### config.mk
export PLATFORM = ihp-sg13g2
export DESIGN_NAME = lcd_24_to_8_bits_state_ram_arbiter
export DESIGN_NICKNAME = d
export VERILOG_FILES = /design/src/rtl/lcd_24_to_8_bits_state_ram_pkg.sv /design/src/rtl/lcd_24_to_8_bits_rr_arbiter.sv /design/src/rtl/lcd_24_to_8_bits_state_ram_arbiter.sv
export SDC_FILE = /design/constraint.sdc
export NUM_CORES = 1
export LEC_CHECK = 0
export BUFFER_PORTS_ARGS = -buffer_cell sg13g2_buf_2
export CAP_MARGIN = 40
export CELL_PAD_IN_SITES_DETAIL_PLACEMENT = 1
export CELL_PAD_IN_SITES_GLOBAL_PLACEMENT = 2
export CORE_MARGIN = 25
export CORE_UTILIZATION = 26
export CTS_CLUSTER_SIZE = 7
export DETAILED_ROUTE_END_ITERATION = 16
export PLACE_DENSITY = 0.86
export SKIP_CTS_REPAIR_TIMING = 1
export SLEW_MARGIN = 20
export SYNTH_ARGS = -nofsm -noshare
export SYNTH_HDL_FRONTEND = slang
export SYNTH_HIERARCHICAL = 1
export SYNTH_SLANG_ARGS = --single-unit
### constraint.sdc
create_clock -name clk -period 1.75 [get_ports clk]
set_input_delay 0.175 -clock clk [delete_from_list [all_inputs] [get_ports clk]]
set_output_delay 0.175 -clock clk [all_outputs]
set_load 0.01 [all_outputs]
### src/rtl/lcd_24_to_8_bits_state_ram_pkg.sv
// Shared constants for the LCD 24-to-8 state RAM and the logic around it.
package lcd_24_to_8_bits_state_ram_pkg;

   localparam int READ_LATENCY          = 2;
   localparam int DEFAULT_ADDRESS_WIDTH = 1;
   localparam int DEFAULT_DATA_WIDTH    = 2;

   // Width of a requester index; never below 1 so a 2-way arbiter still gets a bit.
   function automatic int clog2(input int n);
      int w;
      w = 1;
      while ((1 << w) < n) w++;
      return w;
   endfunction

endpackage

### src/rtl/lcd_24_to_8_bits_rr_arbiter.sv
// Generic round-robin arbiter: one-hot grant searched from last_grant+1,
// pointer moves only when the granted command is actually accepted.
module lcd_24_to_8_bits_rr_arbiter
   import lcd_24_to_8_bits_state_ram_pkg::*;
#(
   parameter int NUM_REQ = 4,
   parameter int IDX_W   = clog2(NUM_REQ)
) (
   input  logic               clk,
   input  logic               reset_n,
   input  logic [NUM_REQ-1:0] req,
   input  logic               enable,
   input  logic               accept,
   output logic [NUM_REQ-1:0] grant,
   output logic [IDX_W-1:0]   last_grant
);

   logic [IDX_W-1:0] grant_idx;
   logic [IDX_W-1:0] sel;
   logic             found;
   int               search_idx;

   // Rotating priority search: first active requester after the last winner.
   always_comb begin
      grant      = '0;
      grant_idx  = '0;
      found      = 1'b0;
      search_idx = 0;
      sel        = '0;
      for (int k = 1; k <= NUM_REQ; k++) begin
         search_idx = int'(last_grant) + k;
         if (search_idx >= NUM_REQ) search_idx = search_idx - NUM_REQ;
         sel = IDX_W'(search_idx);
         if (enable && !found && req[sel]) begin
            grant[sel] = 1'b1;
            grant_idx  = sel;
            found      = 1'b1;
         end
      end
   end

   // Pointer register; reset value makes requester 0 the first to be served.
   always_ff @(posedge clk or negedge reset_n) begin
      if (!reset_n)
         last_grant <= IDX_W'(NUM_REQ - 1);
      else if (accept)
         last_grant <= grant_idx;
   end

endmodule

### src/rtl/lcd_24_to_8_bits_state_ram_arbiter.sv
// Shares the single write port and single read port of the DFA state RAM
// among NUM_REQ requesters and steers read responses back to their issuer.
module lcd_24_to_8_bits_state_ram_arbiter
   import lcd_24_to_8_bits_state_ram_pkg::*;
#(
   parameter int NUM_REQ       = 4,
   parameter int ADDRESS_WIDTH = DEFAULT_ADDRESS_WIDTH,
   parameter int DATA_WIDTH    = DEFAULT_DATA_WIDTH
) (
   input  logic                             clk,
   input  logic                             reset_n,
   input  logic [NUM_REQ-1:0]               req_read,
   input  logic [NUM_REQ-1:0]               req_write,
   input  logic [NUM_REQ*ADDRESS_WIDTH-1:0] req_address,
   input  logic [NUM_REQ*DATA_WIDTH-1:0]    req_writedata,
   output logic [NUM_REQ-1:0]               req_waitrequest,
   output logic [NUM_REQ-1:0]               req_readdatavalid,
   output logic [DATA_WIDTH-1:0]            req_readdata,
   output logic [ADDRESS_WIDTH-1:0]         ram_wr_address,
   output logic [DATA_WIDTH-1:0]            ram_wr_writedata,
   output logic                             ram_wr_write,
   input  logic                             ram_wr_waitrequest,
   output logic [ADDRESS_WIDTH-1:0]         ram_rd0_address,
   input  logic [DATA_WIDTH-1:0]            ram_rd0_readdata
);

   localparam int IDX_W = clog2(NUM_REQ);
   localparam int LAT   = READ_LATENCY;

   logic [NUM_REQ-1:0]       active;
   logic [NUM_REQ-1:0]       grant;
   logic [IDX_W-1:0]         last_grant;
   logic [IDX_W-1:0]         grant_idx;
   logic                     any_grant;
   logic                     wr_sel;
   logic                     rd_sel;
   logic [ADDRESS_WIDTH-1:0] sel_address;
   logic [DATA_WIDTH-1:0]    sel_writedata;
   logic [ADDRESS_WIDTH-1:0] rd0_address_q;
   logic [LAT-1:0]           pipe_vld;
   logic [IDX_W-1:0]         pipe_idx [1:LAT-1];

   assign active = req_read | req_write;

   lcd_24_to_8_bits_rr_arbiter #(
      .NUM_REQ (NUM_REQ),
      .IDX_W   (IDX_W)
   ) u_arb (
      .clk        (clk),
      .reset_n    (reset_n),
      .req        (active),
      .enable     (~ram_wr_waitrequest),
      .accept     (any_grant),
      .grant      (grant),
      .last_grant (last_grant)
   );

   // One-hot grant to index for slice selection.
   always_comb begin
      grant_idx = '0;
      for (int i = 0; i < NUM_REQ; i++)
         if (grant[i]) grant_idx = IDX_W'(i);
   end

   assign any_grant       = |grant;
   assign req_waitrequest = ~grant;

   // A requester raising both strobes is served as a write only.
   assign wr_sel        = any_grant & req_write[grant_idx];
   assign rd_sel        = any_grant & ~req_write[grant_idx];
   assign sel_address   = req_address[grant_idx*ADDRESS_WIDTH +: ADDRESS_WIDTH];
   assign sel_writedata = req_writedata[grant_idx*DATA_WIDTH +: DATA_WIDTH];

   assign ram_wr_write     = wr_sel;
   assign ram_wr_address   = sel_address;
   assign ram_wr_writedata = sel_writedata;
   assign ram_rd0_address  = rd_sel ? sel_address : rd0_address_q;

   // Read address register so the RAM sees a stable address between reads.
   always_ff @(posedge clk or negedge reset_n) begin
      if (!reset_n)
         rd0_address_q <= '0;
      else if (rd_sel)
         rd0_address_q <= sel_address;
   end

   // Response pipeline. Stage 0 only needs the valid bit: the pointer moved to
   // the reader's index on the same edge, so last_grant is that index.
   always_ff @(posedge clk or negedge reset_n) begin
      if (!reset_n) begin
         pipe_vld <= '0;
         for (int s = 1; s < LAT; s++) pipe_idx[s] <= '0;
      end else begin
         pipe_vld    <= {pipe_vld[LAT-2:0], rd_sel};
         pipe_idx[1] <= last_grant;
         for (int s = 2; s < LAT; s++) pipe_idx[s] <= pipe_idx[s-1];
      end
   end

   // Steer the last pipeline stage onto the one-hot response strobe.
   always_comb begin
      req_readdatavalid = '0;
      if (pipe_vld[LAT-1]) req_readdatavalid[pipe_idx[LAT-1]] = 1'b1;
   end

   assign req_readdata = ram_rd0_readdata;

   // Flag requesters that raise read and write together.
   always @(posedge clk) begin
      if (reset_n)
         assert (!(|(req_read & req_write)))
         else $warning("requester drives read and write together; served as write");
   end

endmodule

## After elaboration in Yosys (flattened, before gate mapping)

Index checks and enable logic that the tools add are counted.
W data, S select, Z words.

| word-level totals | value |
|---|---|
| output and inout port bits | 15 |
| register bits after elaboration | 7 |
| input bits | 25 |
| logic and storage cells | 94 |

| cells by class | value |
|---|---|
| reductions and logical operators | 16 |
| add/subtract/negate cells | 8 |
| multiplexer cells | 40 |
| shift operators | 2 |
| order comparisons | 15 |
| bitwise logic cells | 9 |

Operators by type and width:

| kind | count |
|---|---|
| $mux W2 | 10 |
| $mux W4 | 5 |
| $lt A2 B3 Y1 const B | 6 |
| $or A4 B4 Y4 | 4 |
| $mux W1 | 15 |
| $logic_and A1 B1 Y1 | 12 |
| $bmux W1 S2 | 5 |
| $demux W1 S2 | 5 |
| $ge A2 B1 Y1 const B | 5 |
| $ge A3 B3 Y1 const B | 3 |
| $shiftx A8 B4 Y2 | 1 |
| $sub A2 B1 Y2 const B | 4 |
| $add A2 B2 Y3 const B | 2 |
| $add A2 B3 Y4 const B | 1 |
| $ge A4 B3 Y1 const B | 1 |
| $not A4 Y4 | 1 |
| $reduce_or A4 Y1 | 1 |
| $shiftx A4 B3 Y1 | 1 |
| $add A2 B1 Y3 const B | 1 |
| $logic_not A1 Y1 | 3 |
| $and A1 B1 Y1 | 2 |
| $not A1 Y1 | 2 |

## Depth between registers and ports, before layout

Gate-level depths: netlist of run 1.

| logic depth | value |
|---|---|
| depth in word-level cells | 27 |
| depth in mapped cells | 15 |
| mapped depth without buffers | 13 |

## Cells and area by module

The synthesis of run 1 kept the hierarchy.

By module, submodules not included:

| module | cells each | instances | seq. area each (sq um) | area an instance (sq um) |
|---|---|---|---|---|
| lcd_24_to_8_bits_rr_arbiter | 75 | 1 | 98.0 | 881.6 |
| lcd_24_to_8_bits_state_ram_arbiter | 49 | 1 | 244.9 | 680.3 |

## Worst setup path after synthesis of run 1

No wires, ideal clock.

| path | value |
|---|---|
| kind | input to output |
| start point | input req_write[3] |
| end point | output ram_rd0_address |
| arrival time | 1622 ps |
| setup slack | -47 ps |
| stages on the path | 12 |
| path through | or2_1 > buf_8 > nand2b_1 > o21ai_1 > a22oi_1 > nor2_1 > o21ai_1 > o21ai_1 > mux2_1 > or2_1 > a21oi_2 > mux2_1 |

| between the ends | value |
|---|---|
| cells in the longest elaborated chain, start to end | 25 |
| elaborated cells between the ends (all ways) | 39 |

RTL lines:

| item | RTL line | source |
|---|---|---|
| start, declared | lcd_24_to_8_bits_state_ram_arbiter.sv:13 | `input logic [NUM_REQ-1:0] req_write,` |
| $or A4 B4 Y4 (*) | lcd_24_to_8_bits_state_ram_arbiter.sv:43 | `assign active = req_read \| req_write;` |
| $bmux W1 S2 | lcd_24_to_8_bits_rr_arbiter.sv:34 | `if (enable && !found && req[sel]) begin` |
| $mux W1 (implied by the code) | lcd_24_to_8_bits_rr_arbiter.sv:34 |  |
| $logic_and A1 B1 Y1 | lcd_24_to_8_bits_rr_arbiter.sv:34 |  |
| $mux W1 | lcd_24_to_8_bits_rr_arbiter.sv:34 |  |
| $logic_not A1 Y1 | lcd_24_to_8_bits_rr_arbiter.sv:34 |  |
| $logic_and A1 B1 Y1 (2 in series) | lcd_24_to_8_bits_rr_arbiter.sv:34 |  |
| $mux W1 | lcd_24_to_8_bits_rr_arbiter.sv:34 |  |
| (+8 left out) | - |  |
| net grant[1] | lcd_24_to_8_bits_state_ram_arbiter.sv:31 | `logic [NUM_REQ-1:0] grant;` |
| $mux W1 | lcd_24_to_8_bits_state_ram_arbiter.sv:62 | `if (grant[i]) grant_idx = IDX_W'(i);` |
| $mux W2 (2 in series) | lcd_24_to_8_bits_state_ram_arbiter.sv:62 |  |
| $bmux W1 S2 | lcd_24_to_8_bits_state_ram_arbiter.sv:70 | `assign rd_sel = any_grant & ~req_write[grant_idx];` |
| $mux W1 (implied by the code) | lcd_24_to_8_bits_state_ram_arbiter.sv:70 |  |
| $not A1 Y1 | lcd_24_to_8_bits_state_ram_arbiter.sv:70 |  |
| $and A1 B1 Y1 (*) | lcd_24_to_8_bits_state_ram_arbiter.sv:70 |  |
| net rd_sel | lcd_24_to_8_bits_state_ram_arbiter.sv:36 | `logic rd_sel;` |
| $mux W1 (*) | - |  |
| end, declared | lcd_24_to_8_bits_state_ram_arbiter.sv:23 | `output logic [ADDRESS_WIDTH-1:0] ram_rd0_address,` |

Mark *: on every way through the listed nets, which the timed path passes. The rest lies on a longest branch. The select of a mux whose other input is x is not followed.

## Final worst setup path of run 1

| path | value |
|---|---|
| start point | register u_arb.last_grant[0] |
| end point | output ram_rd0_address |

| between the ends | value |
|---|---|
| cells in the longest elaborated chain, start to end | 27 |
| elaborated cells between the ends (all ways) | 74 |

RTL lines:

| item | RTL line | source |
|---|---|---|
| start, declared | lcd_24_to_8_bits_rr_arbiter.sv:15 | `output logic [IDX_W-1:0] last_grant` |
| start signal, assigned | lcd_24_to_8_bits_rr_arbiter.sv:45 | `last_grant <= IDX_W'(NUM_REQ - 1);` |
| start signal, assigned | lcd_24_to_8_bits_rr_arbiter.sv:47 | `last_grant <= grant_idx;` |
| parallel branches: the longest is 18 deep, another holds $add A2 B1 Y3 | - |  |
| $mux W4 (*) | lcd_24_to_8_bits_rr_arbiter.sv:34 |  |
| net grant[1] | lcd_24_to_8_bits_state_ram_arbiter.sv:31 |  |
| $mux W1 | lcd_24_to_8_bits_state_ram_arbiter.sv:62 |  |
| $mux W2 (2 in series) | lcd_24_to_8_bits_state_ram_arbiter.sv:62 |  |
| $bmux W1 S2 | lcd_24_to_8_bits_state_ram_arbiter.sv:70 |  |
| $mux W1 (implied by the code) | lcd_24_to_8_bits_state_ram_arbiter.sv:70 |  |
| $not A1 Y1 | lcd_24_to_8_bits_state_ram_arbiter.sv:70 |  |
| $and A1 B1 Y1 (*) | lcd_24_to_8_bits_state_ram_arbiter.sv:70 |  |
| net rd_sel | lcd_24_to_8_bits_state_ram_arbiter.sv:36 |  |
| $mux W1 (*) | - |  |

Mark *: on every way through the listed nets, which the timed path passes. The select of a mux whose other input is x is not followed.

==> results.md, run 1 <==
* Final wirelength at 4920 um
* Hold crit path type: register to register
* Area of the die at between 15000 and 20000 um2
* Peak supply drop at 2180 uV
* Final setup skew at 0.778 ps
* Synthesized area at about 1600 um2
* Yosys top cell area share at 0.220
* Routed Antenna Nets at 0
* Vias at about 1100
* Fill count at around 470
* Most frequent cells in the layout: 44 x buf_2, 41 x buf_1, 15 x o21ai_1, 11 x inv_1, 9 x nand2_1
* Clock Power Share at 0.090
* N_taps at 0
* First-pass GRT wire length at 7120 um
* RSZ-0062 raised after global routing: true
* Worst Hold Slack at 197 ps
* Reg power frac at 0.308
* Grt total ovfl at 0
* Setup WS pre-CTS at -218 ps
* Pwr dens at 502 nW/um2
* Rows at 20
* Die Y at 128 um
* Cts bufs inserted at 3
* Hold_sp: pipe_vld[0]
* Maximum clock rate at roughly 500 MHz
* Syn-to-layout area delta at 41.2%
* Initial Util at 0.269
* Power share of the combinational group at 0.602
* Hold worst-path end: pipe_vld[1]
* Vias in the first global route at 1091
* Final Non-Filler Cells at 205
* Crit Path Max Fanout at 7
* Slew margin rel. at 0.942
* Antenna Cells at 0
* Post-Synthesis Net Count at 149
* Worst setup SP type: register
* Reg area at 345 um2
* Multi-input logic area at 1020 um2
* Top_reg_cell synth: dfrbpq_1
* Sw frac at 0.366
* Fin. max-slew vios at 0
* Endpoints failing setup at 7
* Syn Inst Count at 124
* Psw at ~410 uW
* Hold depth at 0
* Max clock buf depth at 2
* Crit Path Category: register to output pin
* CTS tree: built
* Final Cell Area at 2210 um2
* Reg2reg path depth at 12
* Gp weighted congestion at 0.510
* H-tree depth at 1
* CP Data Required Time at 1570 ps
* Failing checks: negative setup slack
* Leak at 0.212 uW
* Outcome: complete, but fails checks
* Proportion of layout cells with a drive suffix above 1 at 0.293
* Final hold vios at 0
* Chip Width at 128 um
* Net count, final at 231
* Crit path DAT at roughly 1800 ps
* Final worst path period need at roughly 2000 ps
* Worst reg2reg startpoint: u_arb/last_grant[0]
* Largest net degree at the start of global routing at 8
* Iter 0 DRT Violations at 49
* Setup crit end kind: output pin
* Syn avg cell area at about 13 um2
* Gr usage total at 0.0392
* Final worst slack at -228 ps
* Synth cell types at 30
* Initial antenna violation count at 0
* Clk sink count at 7
* Ports at 40
* HPWL after detailed placement at 4130 um
* Area leader, netlist: dfrbpq_1
* Clk root buf: buf_4
* Latest clock arrival within the worst-skew pair at 160 ps
* Max-fanout violation count at 0
* Pint at 702 uW
* Worst-path clk slew at 30 ps
* Sequential-to-total area share from yosys stat at 0.220
* Ys Warns at 4
* Placed cell areas at 2030 um2
* Placed Instances at 192
* Core area at 5810 um2
* DRC at 0
* Largest cells by area after synthesis: dfrbpq_1 22%, o21ai_1 8.7%, mux2_1 8.1%
* Post-synthesis register bit count at 7
* PortBufs at 35
* DRT Pass-1 Iters at 4
* R2r endpoint: rd0_address_q
* Worst Max-Slew Pin Slew at around 150 ps
* Via density at 5.47
* Setup slack, reg-to-reg at 20 ps
* Fin crit share at 1.13
* Avg WL per Cell at between 20 and 25 um
* Max Cap Viol at 0
* Commonest non-fill, non-tap cell in the layout: buf_2
## critical path, stage by stage, from the launching register on
cell and delay [ps]:
dfrbpq_2 240, buf_8 100, nand3b_1 80, o21ai_1 70
a22oi_1 120, nor2_2 100, o21ai_1 90, o21ai_1 160
mux2_1 200, or2_1 130, a21oi_2 90, mux2_1 180
buf_2 90
## layer usage
metal / wire length (um) / part of all wire / vias up / track usage
Metal5: 0 / 0 / - / 0
Metal4: 80 / 0.016 / 0 / 0
Metal3: 1730 / 0.35 / 19 / 0.0505
Metal2: 3120 / 0.63 / 510 / 0.114
Metal1: - / - / 592 / -
## Yosys cell counts, drive strengths merged, types with 2 or more instances
master,n
inv,12
o21ai,15
nor2b,4
and3,3
dfrbpq,7
and2,8
buf,9
nand3b,2
nor3,5
mux2,7
nand3,3
nand2b,4
a22oi,6
nand2,10
nor2,9
a21oi,7
or2,8
## through the flow
step	setup TNS, ps	total power [uW]	util
6_report	-798	1110	0.380
5_1_grt	-1710	1190	0.380
4_1_cts	-1750	1040	0.358
3_5_place_dp	-1100	933	0.350
3_3_place_gp	-454	905	0.350
2_1_floorplan	-51.1	741	-
## final cells by class
cell class,count,share of cell area
multi-input cells,96,0.464
repair buffers,86,0.326
flip-flops and latches,7,0.156
clock buffers,3,0.0197
inverters,12,0.0313
clock inverters,1,0.00247
## cells by family after synthesis
family,synth area share
flip-flops,0.220
AO/OA/AOI/OAI,0.190
multiplexers,0.106
AND/OR/NAND/NOR,0.339
buffers and inverters,0.145
## power groups by stage
stage / combinational, uW / clock, uW / sequential (uW)
global placement: 569 / 0 / 336
CTS: 596 / 103 / 339
finish: 667 / 100 / 341
floorplan: 415 / 0 / 326
detailed placement: 596 / 0 / 337
global route: 731 / 112 / 350
## sequential cells by signal (all words and copies together), names as in the netlist
signal,count
rd0_address_q,1
pipe_vld,2
u_arb/last_grant,2
pipe_idx,2
## worst max-delay path by stage
stage / startpoint / to / slack [ps] / cells past startpoint
final: u_arb/last_grant[0] / ram_rd0_address / -230 / 12
after global routing: u_arb/last_grant[0] / ram_rd0_address / -340 / 12
after CTS: u_arb/last_grant[0] / ram_rd0_address / -350 / 12
after detailed placement: req_write[1] / ram_rd0_address / -220 / 14
after global placement: req_write[1] / ram_rd0_address / -130 / 13
after floorplan: req_write[3] / ram_rd0_address / -50 / 12
Power figures use the tool's default switching activity.
==> run 2, diff against run 1 <==
Settings changed: PLACE_DENSITY 0.86 to default, PLACE_DENSITY_LB_ADDON from default to 0.1.
==> run 2 against run 1 <==
The run still ends with negative setup slack unresolved. Via count shrank 8.4%. Sequential power fell by 2%. Critical path type is now input pin to output pin. Die area unchanged. Largest power group unchanged. Cell count rose by 0.49%. Design area is 8.5% higher. Non-clock buffer count grew 1.
==> results.md, run 2 (synthesized netlist as in run 1, its figures left out) <==
* Outcome: complete, but fails checks (unchanged)
* Failing checks: negative setup slack (unchanged)
* Final Cell Area at 2390 um2 (was 2210 um2)
* Gp weighted congestion at 0.504 (was 0.510)
* Placed cell areas at 2080 um2 (was 2030 um2)
* Post-Route Setup TNS at -375 ps (was -798 ps)
* Power share of the combinational group at 0.618 (was 0.602)
* Crit path DAT at 1730 ps (was 1800 ps)
* Vias at 1027 (was 1121)
* Final worst path period need at 1910 ps (was 1980 ps)
* Reg power frac at 0.293 (was 0.308)
* Fill count at 457 (was 473)
* WL Metal4 at 40 um (was 80 um)
* Avg WL per Cell at 23.2 um (was 24.0 um)
* RSZ-0062 raised after global routing: true (unchanged)
* Max-fanout violation count at 0 (unchanged)
* Fin. max-slew vios at 0 (unchanged)
* Routed Antenna Nets at 0 (unchanged)
* PortBufs at 35 (unchanged)
* Reg area at 347 um2 (was 345 um2)
* Top Registers: pipe_idx (2), pipe_vld (2), u_arb/last_grant (2) (unchanged)
* HPWL after detailed placement at 4020 um (was 4130 um)
* Chip Width at 128 um (unchanged)
* DRT Pass-1 Iters at 4 (unchanged)
* Peak supply drop at 2040 uV (was 2180 uV)
* Syn-to-layout area delta at 53.2% (was 41.2%)
* Net count, final at 232 (was 231)
* Initial Util at 0.269 (unchanged)
* CP Data Required Time at 1570 ps (about the same)
* Hold_sp: pipe_vld[0] (unchanged)
* Most frequent cells in the layout: 41 x buf_1, 35 x buf_2, 15 x o21ai_1, 12 x inv_1, 11 x buf_8 (was 44 x buf_2, 41 x buf_1, 15 x o21ai_1, 11 x inv_1, 9 x nand2_1)
* Max clock buf depth at 2 (unchanged)
* Pint at 742 uW (was 702 uW)
* Antenna Cells at 0 (unchanged)
* Proportion of layout cells with a drive suffix above 1 at 0.320 (was 0.293)
* Commonest non-fill, non-tap cell in the layout: buf_1 (was buf_2)
* Fin util at 0.412 (was 0.380)
* N_taps at 0 (unchanged)
* DRC at 0 (unchanged)
* Metal2 wire length at 2890 um (was 3120 um)
* Crit Path Max Fanout at 5 (was 7)
* Rows at 20 (unchanged)
* Iter 0 DRT Violations at 57 (was 49)
* Core area at 5810 um2 (unchanged)
* Slew margin rel. at 0.932 (was 0.942)
* Multi-input logic area at 1050 um2 (was 1020 um2)
* Clk root buf: buf_4 (unchanged)
* Detail Route Metal3 WL at 1850 um (was 1730 um)
* Worst Max-Slew Pin Slew at 169 ps (was 146 ps)
* Via density at 4.99 (was 5.47)
* Worst setup SP type: input pin (was register)
* Largest net degree at the start of global routing at 9 (was 8)
* H-tree depth at 1 (unchanged)
* Die Y at 128 um (unchanged)
* Final worst slack at -159 ps (was -228 ps)
* Area of the die at 16300 um2 (unchanged)
* Fin crit share at 1.09 (was 1.13)
* Setup crit end kind: output pin (unchanged)
* Max Cap Viol at 0 (unchanged)
* Clock Power Share at 0.088 (was 0.090)
* Psw at 397 uW (was 405 uW)
* Endpoints failing setup at 5 (was 7)
* Ports at 40 (unchanged)
* Hold crit path type: register to register (unchanged)
* Worst-path clk slew at 30 ps (about the same)
* Pwr dens at 476 nW/um2 (was 502 nW/um2)
* Latest clock arrival within the worst-skew pair at 160 ps (about the same)
* Final setup skew at 0.319 ps (was 0.778 ps)
* Grt total ovfl at 0 (unchanged)
* Crit. Startpoint: req_read[3] (was u_arb/last_grant[0])
* Maximum clock rate at 524 MHz (was 506 MHz)
* Final hold vios at 0 (unchanged)
* Worst Hold Slack at 195 ps (was 197 ps)
* Total power at 1140 uW (was 1110 uW)
* Cts bufs inserted at 3 (unchanged)
* Initial antenna violation count at 0 (unchanged)
* First-pass GRT wire length at 6830 um (was 7120 um)
* Worst reg2reg startpoint: u_arb/last_grant[0] (unchanged)
* CTS tree: built (unchanged)
* Clk sink count at 7 (unchanged)
* Crit Path Category: input pin to output pin (was register to output pin)
* Gr usage total at 0.0379 (was 0.0392)
* Sw frac at 0.348 (was 0.366)
* Leak at 0.207 uW (was 0.212 uW)
* Vias in the first global route at 1100 (was 1091)
* Final wirelength at 4780 um (was 4920 um)
[run 2: routing by layer]
layer,track usage,part of all wire,vias to the layer above
Metal5,0,0,-
Metal4,0,0.0084,0
Metal3,0.0558,0.39,6
Metal2,0.101,0.61,433
Metal1,-,-,588
[run 2: final timing paths]
kind / slack (ps) / to / cells after the start
worst max-delay path: -160 / ram_rd0_address / 13
worst min-delay path: 190 / pipe_vld[1] / 0
worst max register to register: 160 / u_arb/last_grant[1] / 15
worst min register to register: 190 / pipe_vld[1] / 0
max in group asynchronous: 1480 / pipe_idx[1] / 1
min in group asynchronous: 250 / u_arb/last_grant[1] / 1
[run 2: power groups by stage]
stage          Clock (uW)  Combinational (uW)  Sequential [uW]
2_1_floorplan           0                 415              326
3_3_place_gp            0                 598              331
3_5_place_dp            0                 609              332
4_1_cts               103                 610              330
5_1_grt               110                 784              341
6_report              101                 704              334
[run 2: cell type report]
class | count | share of cell area
clock inverters | 1 | 0.00227
inverters | 12 | 0.0326
flip-flops and latches | 7 | 0.145
repair buffers | 87 | 0.365
multi-input cells | 96 | 0.437
clock buffers | 3 | 0.0182
[run 2: worst max-delay path, stage by stage]
cell and delay (ps):
buf_8 60, or2_2 180, nand2b_1 110, o21ai_1 130
a22oi_1 120, nor2_2 80, o21ai_1 70, o21ai_1 140
mux2_1 190, or2_1 130, a21oi_2 90, mux2_1 170
buf_2 90
[run 2: metrics by stage]
| step | setup slack (ps) | std cells |
|---|---|---|
| after floorplan | -46.9 | 124 |
| after global placement | -173 | 199 |
| after detailed placement | -269 | 199 |
| after CTS | -273 | 203 |
| after global routing | -328 | 206 |
| final | -159 | 206 |
